===== config.mk =====
export PLATFORM = asap7
export DESIGN_NAME = udp_sweep_sequencer
export DESIGN_NICKNAME = d
export VERILOG_FILES = /design/src/rtl/udp_sweep_sequencer.sv
export SDC_FILE = /design/constraint.sdc
export NUM_CORES = 1
export LEC_CHECK = 0
export ABC_CLOCK_PERIOD_IN_PS = 340
export BUFFER_PORTS_ARGS = -buffer_cell BUFx4_ASAP7_75t_R
export CAP_MARGIN = 15
export CELL_PAD_IN_SITES_DETAIL_PLACEMENT = 1
export CELL_PAD_IN_SITES_GLOBAL_PLACEMENT = 1
export CORE_ASPECT_RATIO = 1.75
export CORE_UTILIZATION = 45
export CORNER = BC
export DETAILED_ROUTE_END_ITERATION = 12
export GPL_TIMING_DRIVEN = 0
export PLACE_DENSITY = 0.79
export SLEW_MARGIN = 20
export SYNTH_ARGS = -nofsm -noshare
export SYNTH_HDL_FRONTEND = slang
export SYNTH_SLANG_ARGS = --single-unit

===== constraint.sdc =====
# times in ps, capacitances in fF
create_clock -name clock -period 340 [get_ports clock]
set_clock_uncertainty 10 [all_clocks]
set_input_delay 68 -clock clock [delete_from_list [all_inputs] [get_ports clock]]
set_output_delay 68 -clock clock [all_outputs]
set_load 0.5 [all_outputs]

===== src/rtl/udp_sweep_sequencer.sv =====
// Sweeps every enabled input vector of the 4-in/2-out UDP circuit, holds each one for
// HOLD_CYCLES cycles, samples E/F in the last hold cycle and scores them against a latched truth table.
module udp_sweep_sequencer #(
  parameter int HOLD_CYCLES = 4
) (
  input  logic        clock,
  input  logic        reset,
  input  logic        start,
  input  logic [15:0] vector_mask,
  input  logic [15:0] expected_e,
  input  logic [15:0] expected_f,
  input  logic        e_in,
  input  logic        f_in,
  output logic        a_out,
  output logic        b_out,
  output logic        c_out,
  output logic        d_out,
  output logic        busy,
  output logic        done,
  output logic        pass,
  output logic [4:0]  err_count,
  output logic        fail_valid,
  output logic [3:0]  first_fail,
  output logic [1:0]  state_dbg
);

  typedef enum logic [1:0] {IDLE = 2'd0, APPLY = 2'd1, DONE = 2'd2} state_t;

  localparam logic [7:0] HOLD_LAST = 8'(HOLD_CYCLES - 1);

  state_t      state_q, state_d;
  logic [3:0]  idx_q, idx_d;
  logic [7:0]  cnt_q, cnt_d;
  logic [15:0] mask_q, mask_d;
  logic [15:0] exp_e_q, exp_e_d;
  logic [15:0] exp_f_q, exp_f_d;
  logic [4:0]  err_count_q, err_count_d;
  logic        fail_valid_q, fail_valid_d;
  logic [3:0]  first_fail_q, first_fail_d;
  logic        pass_q, pass_d;
  logic [3:0]  abcd_q, abcd_d;
  logic        busy_q, busy_d;
  logic        done_q, done_d;
  logic [4:0]  nxt;

  // Returns {found, index} of the lowest set mask bit at or above lo.
  function automatic logic [4:0] find_next(input logic [15:0] m, input logic [4:0] lo);
    logic [4:0] r;
    r = 5'd0;
    for (int i = 15; i >= 0; i--) begin
      if (m[i] && (5'(i) >= lo)) r = {1'b1, 4'(i)};
    end
    return r;
  endfunction

  // start is a level sampled only in IDLE; no handshake back other than busy/done.
  always_comb begin
    state_d      = state_q;
    idx_d        = idx_q;
    cnt_d        = cnt_q;
    mask_d       = mask_q;
    exp_e_d      = exp_e_q;
    exp_f_d      = exp_f_q;
    err_count_d  = err_count_q;
    fail_valid_d = fail_valid_q;
    first_fail_d = first_fail_q;
    pass_d       = pass_q;
    nxt          = 5'd0;
    case (state_q)
      IDLE: begin
        if (start) begin
          mask_d       = vector_mask;
          exp_e_d      = expected_e;
          exp_f_d      = expected_f;
          err_count_d  = 5'd0;
          fail_valid_d = 1'b0;
          first_fail_d = 4'd0;
          pass_d       = 1'b0;
          cnt_d        = 8'd0;
          nxt          = find_next(vector_mask, 5'd0);
          if (nxt[4]) begin
            state_d = APPLY;
            idx_d   = nxt[3:0];
          end else begin
            state_d = DONE;
            pass_d  = 1'b1;
          end
        end
      end
      APPLY: begin
        if (cnt_q == HOLD_LAST) begin
          cnt_d = 8'd0;
          if ((e_in != exp_e_q[idx_q]) || (f_in != exp_f_q[idx_q])) begin
            err_count_d = err_count_q + 5'd1;
            if (!fail_valid_q) begin
              fail_valid_d = 1'b1;
              first_fail_d = idx_q;
            end
          end
          nxt = find_next(mask_q, {1'b0, idx_q} + 5'd1);
          if (nxt[4]) begin
            idx_d = nxt[3:0];
          end else begin
            state_d = DONE;
            pass_d  = (err_count_d == 5'd0);
          end
        end else begin
          cnt_d = cnt_q + 8'd1;
        end
      end
      DONE:    state_d = IDLE;
      default: state_d = IDLE;
    endcase
    busy_d = (state_d == APPLY);
    done_d = (state_d == DONE);
    abcd_d = busy_d ? idx_d : 4'd0;
  end

  always_ff @(posedge clock) begin
    if (reset) begin
      state_q      <= IDLE;
      idx_q        <= 4'd0;
      cnt_q        <= 8'd0;
      mask_q       <= 16'd0;
      exp_e_q      <= 16'd0;
      exp_f_q      <= 16'd0;
      err_count_q  <= 5'd0;
      fail_valid_q <= 1'b0;
      first_fail_q <= 4'd0;
      pass_q       <= 1'b0;
      abcd_q       <= 4'd0;
      busy_q       <= 1'b0;
      done_q       <= 1'b0;
    end else begin
      state_q      <= state_d;
      idx_q        <= idx_d;
      cnt_q        <= cnt_d;
      mask_q       <= mask_d;
      exp_e_q      <= exp_e_d;
      exp_f_q      <= exp_f_d;
      err_count_q  <= err_count_d;
      fail_valid_q <= fail_valid_d;
      first_fail_q <= first_fail_d;
      pass_q       <= pass_d;
      abcd_q       <= abcd_d;
      busy_q       <= busy_d;
      done_q       <= done_d;
    end
  end

  assign {a_out, b_out, c_out, d_out} = abcd_q;
  assign busy       = busy_q;
  assign done       = done_q;
  assign pass       = pass_q;
  assign err_count  = err_count_q;
  assign fail_valid = fail_valid_q;
  assign first_fail = first_fail_q;
  assign state_dbg  = state_q;

endmodule


# After elaboration in Yosys (flattened, before gate mapping)
# Cells that the tools add are included.
# W data, S select, Z words.
dict set report classes {
  addsub 3
  bitwise 1
  mux 73
  magnitude_cmp 17
  eq_ne 11
  reduce_logical 27
}
# operator n
set ops {}
lappend ops {{$mux W5} 41}
lappend ops {{$ge A4 B5 Y1 const A} 8}
lappend ops {{$mux W4} 8}
lappend ops {{$ge A3 B5 Y1 const A} 4}
lappend ops {{$logic_and A1 B1 Y1} 16}
lappend ops {{$mux W8} 2}
lappend ops {{$pmux W4 S2} 2}
lappend ops {{$pmux W8 S2} 1}
lappend ops {{$ge A1 B5 Y1 const A} 2}
lappend ops {{$ge A2 B5 Y1 const A} 2}
lappend ops {{$ne A2 B2 Y1 const B} 5}
lappend ops {{$pmux W5 S2} 1}
lappend ops {{$mux W1} 9}
lappend ops {{$add A8 B1 Y8 const B} 1}
lappend ops {{$bmux W1 S4} 2}
lappend ops {{$eq A8 B2 Y1 const B} 1}
lappend ops {{$mux W2} 4}
lappend ops {{$reduce_and A4 Y1} 2}
lappend ops {{$add A4 B1 Y5 const B} 1}
lappend ops {{$add A5 B1 Y5 const B} 1}
lappend ops {{$logic_not A5 Y1} 1}
lappend ops {{$lt A4 B5 Y1 const B} 1}
lappend ops {{$reduce_and A5 Y1} 1}
lappend ops {{$eq A2 B1 Y1 const B} 2}
lappend ops {{11 further kinds} 14}
dict set report word_totals {
  regBits 79
  output_inout_bits 19
}

# Depth between registers and ports, before layout
# Gate-level depths: netlist of run 1.
dict set report logic_depth {
  ltp_word 27
  depth_mapped 10
}

# Least setup slack after synthesis of run 1
# Ideal clock, no wire load.
dict set report synth_path {
  kind {register -> register}
  start {reg idx_q[0]}
  end {reg abcd_q[1]}
  path_slack_ps 66.1
  arrival_ps 248.6
  n_path_buf 1
  stages_incl_launch_ff 10
  synth_period_minus_slack_ps 273.9
  cell_sequence {DFFHQNx1 BUFx6f OR4x1 AO22x2 AO21x2 OR5x1 AND2x4 OA211x2 OA221x2 NOR2x1}
}
dict set report synth_via {
  elab_chain_cells 27
  elab_cells_between_ends 60
  cone_classes {add/sub: 1; order compare: 16; eq/ne: 1; mux: 24; bitwise: 1; reduce/logical: 17}
}
# element line
set synth_lines {}
lappend synth_lines {{from (decl)} 32} ;# logic [3:0] idx_q, idx_d;
lappend synth_lines {{from (signal assigned)} 136} ;# idx_q <= idx_d;
lappend synth_lines {{$add A4 B1 Y5 (*)} 100} ;# nxt = find_next(mask_q, {1'b0, idx_q} + 5'd1);
lappend synth_lines {{$ge A4 B5 Y1} 51} ;# if (m[i] && (5'(i) >= lo)) r = {1'b1, 4'(i)};
lappend synth_lines {{$logic_and A1 B1 Y1} 51}
lappend synth_lines {{$mux W5 (15 in a row)} 51}
lappend synth_lines {{$mux W5 (*)} 51}
lappend synth_lines {{$mux W5 (*)} 91} ;# if (cnt_q == HOLD_LAST) begin
lappend synth_lines {{$mux W5 (*)} 69} ;# case (state_q)
lappend synth_lines {{$mux W2} 101} ;# if (nxt[4]) begin
lappend synth_lines {{$mux W2} 91}
lappend synth_lines {{$pmux W2 S2} 69}
lappend synth_lines {{$eq A2 B1 Y1} 114} ;# busy_d = (state_d == APPLY);
lappend synth_lines {{$not A1 Y1 (no source line)} n/a}
lappend synth_lines {{$reduce_or A2 Y1 (no source line)} n/a}
lappend synth_lines {{to (signal assigned)} 131} ;# abcd_q <= 4'd0;
lappend synth_lines {{to (signal assigned)} 145} ;# abcd_q <= abcd_d;
lappend synth_lines {{to (decl)} 41} ;# logic [3:0] abcd_q, abcd_d;
# Mark *: on every way between the ends. The rest lies on a longest branch, timed or not. The select of a mux whose other input is x is not followed.
# A chain may end at the register's enable or synchronous reset.

# Worst setup path in the final report of run 1
dict set report layout_path {
  start {reg idx_q[0]}
  end {reg err_count_q[3], in the netlist err_count[3]}
}
dict set report layout_via {
  elab_chain_cells 9
  elab_cells_between_ends 12
  cone_classes {eq/ne: 2; mux: 9; reduce/logical: 1}
}
# element line
set layout_lines {}
lappend layout_lines {{$bmux W1 S4} 93} ;# if ((e_in != exp_e_q[idx_q]) || (f_in != exp_f_q[idx_q])) begin
lappend layout_lines {{$mux W1 (not written as such)} 93}
lappend layout_lines {{$ne A1 B1 Y1} 93}
lappend layout_lines {{$logic_or A1 B1 Y1 (*)} 93}
lappend layout_lines {{$mux W5 (*)} 93}
lappend layout_lines {{$mux W5 (*)} 91}
lappend layout_lines {{$mux W5 (*)} 69}
lappend layout_lines {{$mux W5 (*)} 91}
lappend layout_lines {{$pmux W5 S2 (*)} 69}
lappend layout_lines {{to (signal assigned)} 141} ;# err_count_q <= err_count_d;
lappend layout_lines {{to (decl)} 37} ;# logic [4:0] err_count_q, err_count_d;
# Marked as above.

==> metrics.md, run 1 <==
| Metric | Value |
|---|---|
| Most common library cell in the layout ignoring fill and taps | BUFx4_ASAP7_75t_R |
| Critical path data required time | 371 ps |
| Number of buffer and inverter stages on the critical path | 2 |
| Number of design rule violations left after detail routing | 0 |
| Worst-Skew Late Latency | 48 ps |
| Filler Cell Count | 1080 |
| Final critical-path required period | 308 ps |
| Sort of element at the start of the critical path | flip-flop |
| Most frequent cell on the critical path | AND4x1_ASAP7_75t_R |
| First-pass GRT wire length | 2.72 mm |
| Unrepaired setup endpoints after global routing | false |
| Number of hold-repair buffers added at the cts stage | 0 |
| Number of register bits inferred by synthesis | 76 |
| Crit path max-delay family | simple AND/OR/NAND/NOR gates |
| Status | finished clean |
| Reg-to-reg critical path endpoint | err_count[3]$_SDFFE_PP0P_ |
| Critical path peak fanout | 10 |
| Area of the core | 145 um^2 |
| Hold crit path type | in2reg |
| Clock slew at reported path FFs | 19 ps |
| # H-tree levels | 3 |
| Horizontal die dimension | 11.2 um |
| Simple-gate portion of the synthesized area | 0.283 |
| MaxCap Viol Count | 0 |
| Top-Level Pins | 72 |
| Post-CTS Resized | 0 |
| Post-route core utilization | 0.542 |
| Final worst-path cycle share | 0.906 |
| Finish-stage setup viols | 0 |
| Startpoint of the lowest-slack register-to-register path | idx_q[0]$_SDFF_PP0_ |
| Post-synthesis cell count | 545 |
| Vert. Die Dim | 18.0 um |
| Static Leak | 0.0502 uW |
| Count of vias placed by the detailed router | 5302 |
| Sequential fraction of the synthesis area | 0.335 |
| Area of the multi-input gates | 38.0 um^2 |
| Number of buffers added by the clock tree synthesis step | 9 |
| Number of library cell types mapped by synthesis | 36 |
| Worst setup EP type | flip-flop |
| Overall fraction of global-route tracks in use | 0.108 |
| Hold Path Origin | expected_e[5] |
| Count of yosys warnings during synthesis | 1 |
| TritonCTS clock tree | built |
| Synth async-reset ratio | 0 |
| Largest stage delay on the critical path | 56 ps |
| Register-to-Register Path Depth | 9 |
| Internal reg-to-reg setup slack | 32 ps |
| Average wire length per cell after detail routing | 2.32 um |
| Max frequency | 3.25 GHz |
| Via count of the first global-routing pass | 5453 |
| Detailed-route vias per instance | 7.08 |
| Leading cell types in the layout, fill and taps excluded | BUFx4_ASAP7_75t_R, NAND2x1_ASAP7_75t_R, DFFHQNx1_ASAP7_75t_R, INVx1_ASAP7_75t_R, OA211x2_ASAP7_75t_R |
| P per Cell Area | 10500 nW/um^2 |
| Clock root cell | BUFx4_ASAP7_75t_R |
| Worst hold path stage count | 2 |
| Post-DP HPWL | 1.37 mm |
| Pin count of the biggest net entering global routing | 13 |
| PnR Total Power | 830 uW |
| FF/Latch Area | 22.2 um^2 |
| Cell chain of the critical path | INVx1 -> OA211x2 -> OR5x1 -> AND4x1 -> AND3x2 -> NAND2x1 -> BUFx3 -> AND4x1 -> OA31x2 |
| Highest ir drop seen on vdd | 3760 uV |
| Row count | 59 |
| Clock sink count | 76 |
| Number of inserted diodes | 0 |
| Setup TNS | 0 ps |
| Synthesized area per cell | 0.121 um^2 |
| Worst Setup Path Type | reg2reg |
| Cell type of the slowest stage on the worst timing path | DFFHQNx1_ASAP7_75t_R |
| ANT nets after route | 0 |
| Final net count | 680 |
| Max clock buf depth | 2 |
| Total die area | 201 um^2 |
| Overall overflow remaining after global route | 0 |
| Xor-xnor portion of the synthesized cell area | 0.00485 |
| Post-synthesis compound-gate area fraction | 0.286 |
| Slew Limit Headroom | 0.813 |
| Slew Limit Fails | 0 |
| Port buffer count | 71 |
| Most used DFF post-synth | DFFHQNx1_ASAP7_75t_R |
| Critical Path AT | 339 ps |
| Area of the mapped netlist | 66.1 um^2 |
| Net count after synthesis | 598 |
| Weighted congestion at the end of routability-driven global placement | 0.603 |
| Number of iterations in the first detailed-routing pass | 4 |
| Final Hold Fails | 0 |
| Initial detailed-routing violation count | 135 |
| Setup fix buffers added after clock tree synthesis | 0 |
| Dominant combinational cell family by area after synthesis | compound AO/OA/AOI/OAI gates |
| Transition at the pin with the smallest max-transition slack | 59.7 ps |
| Capture endpoint of the worst hold path | exp_e_q[5]$_SDFFE_PP0P_ |
| Initial cell density of the core | 0.455 |
| Layout overhead on the synthesized area | 19.1% |
| Adder-cell area share of the yosys netlist | 0 |
| Aggregate routed wire length | 1.74 mm |
| Fraction of final layout cells with drive strength greater than 1 | 0.398 |
==> routing by layer <==
layer,GRT usage,wire length (um)
M2,0.185,562
M3,0.270,1030
M4,0.0228,78
M5,0.0345,68
M6,0,0
M7,0,0
==> kinds of logic after synthesis <==
logic type,after synthesis
xor gates and xnor gates,2
and+or+nand+nor,206
DFF,76
AOI/OAI and AO/OA,156
buffers and inverters,105
==> flip-flops by register name (all words and copies together) (netlist names) <==
signal and flops:
err_count 5, exp_f_q 16, state_dbg 2, exp_e_q 16, mask_q 15, cnt_q 8, abcd_q 4, first_fail 4
pass 1, fail_valid 1, idx_q 4
==> synthesized netlist by cell type, types with 5 or more instances <==
cell	n	area, um^2
BUFx2_ASAP7_75t_R	30	2.19
NAND2x1_ASAP7_75t_R	77	6.74
DFFHQNx1_ASAP7_75t_R	76	22.2
OR3x1_ASAP7_75t_R	22	1.92
NOR2x1_ASAP7_75t_R	27	2.36
OA211x2_ASAP7_75t_R	63	7.35
AND2x2_ASAP7_75t_R	11	0.962
INVx1_ASAP7_75t_R	67	2.93
AOI21x1_ASAP7_75t_R	14	1.63
OR2x2_ASAP7_75t_R	22	1.92
AND4x1_ASAP7_75t_R	9	0.919
OAI21x1_ASAP7_75t_R	12	1.40
AO22x1_ASAP7_75t_R	6	0.787
OA21x2_ASAP7_75t_R	10	1.02
AND5x1_ASAP7_75t_R	7	0.816
AO21x1_ASAP7_75t_R	26	2.27
AOI211x1_ASAP7_75t_R	5	0.875
AND3x1_ASAP7_75t_R	12	1.05
OR4x1_ASAP7_75t_R	12	1.22
==> worst register-to-register path: stages (launching register included) <==
cell	delay [ps]
DFFHQNx1_ASAP7_75t_R	56
INVx1_ASAP7_75t_R	33
OA211x2_ASAP7_75t_R	43
OR5x1_ASAP7_75t_R	34
AND4x1_ASAP7_75t_R	15
AND3x2_ASAP7_75t_R	20
NAND2x1_ASAP7_75t_R	20
BUFx3_ASAP7_75t_R	24
AND4x1_ASAP7_75t_R	26
OA31x2_ASAP7_75t_R	21
==> worst max-delay path by stage <==
stage / startpoint / endpoint / slack (ps) / cells past startpoint
floorplan: idx_q[0]$_SDFF_PP0_ / abcd_q[1]$_SDFF_PP0_ / 66 / 9
global placement: idx_q[0]$_SDFF_PP0_ / first_fail[0]$_SDFFE_PP0P_ / 33 / 9
detailed placement: idx_q[0]$_SDFF_PP0_ / first_fail[0]$_SDFFE_PP0P_ / 31 / 9
CTS: idx_q[0]$_SDFF_PP0_ / first_fail[0]$_SDFFE_PP0P_ / 34 / 9
global route: idx_q[0]$_SDFF_PP0_ / first_fail[0]$_SDFFE_PP0P_ / 26 / 9
finish: idx_q[0]$_SDFF_PP0_ / err_count[3]$_SDFFE_PP0P_ / 32 / 9
==> area by class of cell <==
type | count | share of cell area
inverter | 68 | 0.0379
tap | 118 | 0.0437
clock inverter | 2 | 0.00185
timing repair buffer | 71 | 0.0920
sequential | 76 | 0.281
multi-input combinational | 364 | 0.482
clock buffer | 13 | 0.0231
buffer | 37 | 0.0385
==> power breakdown <==
| part | switching (uW) | total [uW] | internal [uW] |
|---|---|---|---|
| Clock | 124 | 264 | 139 |
| Combinational | 96.5 | 193 | 96.5 |
| Sequential | 14.5 | 373 | 359 |
| Total | 235 | 830 | 594 |
==> through the flow <==
step | hold WS [ps] | worst slack, ps | instances | cell area [um^2]
floorplan | 36.4 | 66.1 | 545 | 66.1
global placement | 38.1 | 32.7 | 734 | 76.8
detailed placement | 39.7 | 31.4 | 734 | 76.8
CTS | 32.5 | 33.8 | 749 | 78.8
global route | 30.4 | 26.1 | 749 | 78.8
finish | 33.1 | 32.0 | 749 | 78.8
No activity file was read; power rests on OpenSTA's default activity.
==> run 2: changes to the inputs <==
- ABC_CLOCK_PERIOD_IN_PS: 340 -> 380
- CORE_UTILIZATION: 45 -> 49
- PLACE_DENSITY: 0.79 -> 0.85
- clock period: 340 -> 380 ps (I/O delays scaled with it)
==> run 2 against run 1 <==
Effect of this change:
- clock-buffer cell count rose by 1
- critical path depth did not move
- total power fell by 12%
- wire length rose by 0.40%
- clock power fell by 15%
- die area fell by 7.0%
- sequential cell count did not move
- worst hold slack improved by 8.1 ps
- worst setup slack improved by 40 ps
==> metrics.md, run 2 (same netlist as run 1, synthesis figures left out) <==
| Metric | Value |
|---|---|
| Pin count of the biggest net entering global routing | 13 |
| Highest ir drop seen on vdd | 2260 uV |
| Initial detailed-routing violation count | 117 |
| Post-route core utilization | 0.594 |
| Number of iterations in the first detailed-routing pass | 4 |
| Max frequency | 3.24 GHz |
| Row count | 56 |
| Final net count | 680 |
| Biggest registers after layout | exp_e_q x16, exp_f_q x16, mask_q x15 |
| Finish-stage setup viols | 0 |
| Port buffer count | 71 |
| TritonCTS clock tree | built |
| Final critical-path required period | 308 ps |
| Leading cell types in the layout, fill and taps excluded | BUFx4_ASAP7_75t_R, NAND2x1_ASAP7_75t_R, DFFHQNx1_ASAP7_75t_R, INVx1_ASAP7_75t_R, OA211x2_ASAP7_75t_R |
| Number of inserted diodes | 0 |
| Unrepaired setup endpoints after global routing | false |
| Register-to-Register Path Depth | 9 |
| Layout overhead on the synthesized area | 18.7% |
| Post-DP HPWL | 1.37 mm |
| PnR Total Power | 732 uW |
| Static Leak | 0.0501 uW |
| Critical path peak fanout | 10 |
| Cell type of the slowest stage on the worst timing path | DFFHQNx1_ASAP7_75t_R |
| Detailed-route vias per instance | 7.20 |
| MaxCap Viol Count | 0 |
| Worst setup EP type | flip-flop |
| Number of placed instances with taps included | 728 |
| Worst hold path stage count | 2 |
| Vert. Die Dim | 17.4 um |
| Status | finished clean |
| Cell chain of the critical path | INVx1 -> OA211x2 -> OR5x1 -> AND4x1 -> AND3x2 -> NAND2x1 -> BUFx3 -> AND4x1 -> OA31x2 |
| Post-route non-filler standard cell count | 744 |
| Weighted congestion at the end of routability-driven global placement | 0.607 |
| Critical path data required time | 411 ps |
| Setup slack after placement | 72.1 ps |
| Critical Path AT | 339 ps |
| Hold crit path type | in2reg |
| Number of design rule violations left after detail routing | 0 |
| Total die area | 187 um^2 |
| Most frequent cell on the critical path | AND4x1_ASAP7_75t_R |
| First-pass GRT wire length | 2.66 mm |
| Number of hold-repair buffers added at the cts stage | 0 |
| Max clock buf depth | 2 |
| Average wire length per cell after detail routing | 2.35 um |
| Final Hold Fails | 0 |
| Initial cell density of the core | 0.500 |
| Slew Limit Fails | 0 |
| Worst Setup Path Type | reg2reg |
| P per Cell Area | 9320 nW/um^2 |
| # H-tree levels | 3 |
| ANT nets after route | 0 |
| Top-Level Pins | 72 |
| Clock root cell | BUFx4_ASAP7_75t_R |
| Fraction of final layout cells with drive strength greater than 1 | 0.399 |
| Largest stage delay on the critical path | 56 ps |
| Setup fix buffers added after clock tree synthesis | 0 |
| Worst-Skew Late Latency | 48 ps |
| Aggregate routed wire length | 1.75 mm |
| Most common library cell in the layout ignoring fill and taps | BUFx4_ASAP7_75t_R |
| Horizontal die dimension | 10.8 um |
| Setup TNS | 0 ps |
| Transition at the pin with the smallest max-transition slack | 58.1 ps |
| Overall fraction of global-route tracks in use | 0.116 |
| Via count of the first global-routing pass | 5404 |
| Slew Limit Headroom | 0.818 |
| Overall overflow remaining after global route | 0 |
| Area of the core | 132 um^2 |
| Crit path setup slack, layout | 71.6 ps |
| Number of buffers added by the clock tree synthesis step | 9 |
| Sort of element at the start of the critical path | flip-flop |
| Final worst-path cycle share | 0.812 |
| Clock slew at reported path FFs | 19 ps |
| Count of vias placed by the detailed router | 5355 |
| Clock sink count | 76 |
| Post-CTS Resized | 0 |
==> run 2: metal layers <==
metal  global-route usage  part of all wire  wire (um)  up-vias
M7                      0                 0          0        -
M6                      0                 0          0        0
M5                 0.0437             0.049         86        0
M4                 0.0264             0.055         97       79
M3                  0.285              0.58       1020      235
M2                  0.194              0.31        543     2969
M1                      -                 -          -     2072
==> run 2: report_power, final <==
| part | total [uW] | switching [uW] | internal [uW] | leakage [uW] |
|---|---|---|---|---|
| Clock | 224 | 111 | 113 | 0.00150 |
| Sequential | 335 | 13.2 | 321 | 0.0123 |
| Combinational | 173 | 86.8 | 86.3 | 0.0363 |
| Total | 732 | 211 | 521 | 0.0501 |
==> run 2: area by class of cell <==
class / count / area [um^2]
buffer: 37 / 3.03
clock buffer: 14 / 1.74
clock inverter: 2 / 0.146
fill: 1011 / 53.7
inverter: 68 / 2.99
multi-input combinational: 364 / 38.0
sequential: 76 / 22.2
tap: 112 / 3.27
timing repair buffer: 71 / 7.25
==> run 2: metrics by stage <==
step / instance area [um^2] / hold slack (ps)
3_5_place_dp: 76.7 / 40.9
4_1_cts: 78.5 / 40.6
3_3_place_gp: 76.7 / 38.3
5_1_grt: 78.5 / 38.7
6_report: 78.5 / 41.2
2_1_floorplan: 66.1 / 36.4
==> run 2: path summary, 6_finish.rpt <==
path	endpoint	start	slack [ps]
worst max-delay path	first_fail[0]$_SDFFE_PP0P_	idx_q[0]$_SDFF_PP0_	72
worst min-delay path	exp_f_q[13]$_SDFFE_PP0P_	expected_f[13]	41
worst max register to register	first_fail[0]$_SDFFE_PP0P_	idx_q[0]$_SDFF_PP0_	72
worst min register to register	cnt_q[7]$_SDFFE_PP0P_	cnt_q[7]$_SDFFE_PP0P_	42
==> run 2: critical path: cells and delay by family, from the launching register on <==
family / cells / cell delay, ps
compound gates: 2 / 63
buf+inv: 2 / 57
flops: 1 / 56
simple gates: 5 / 111
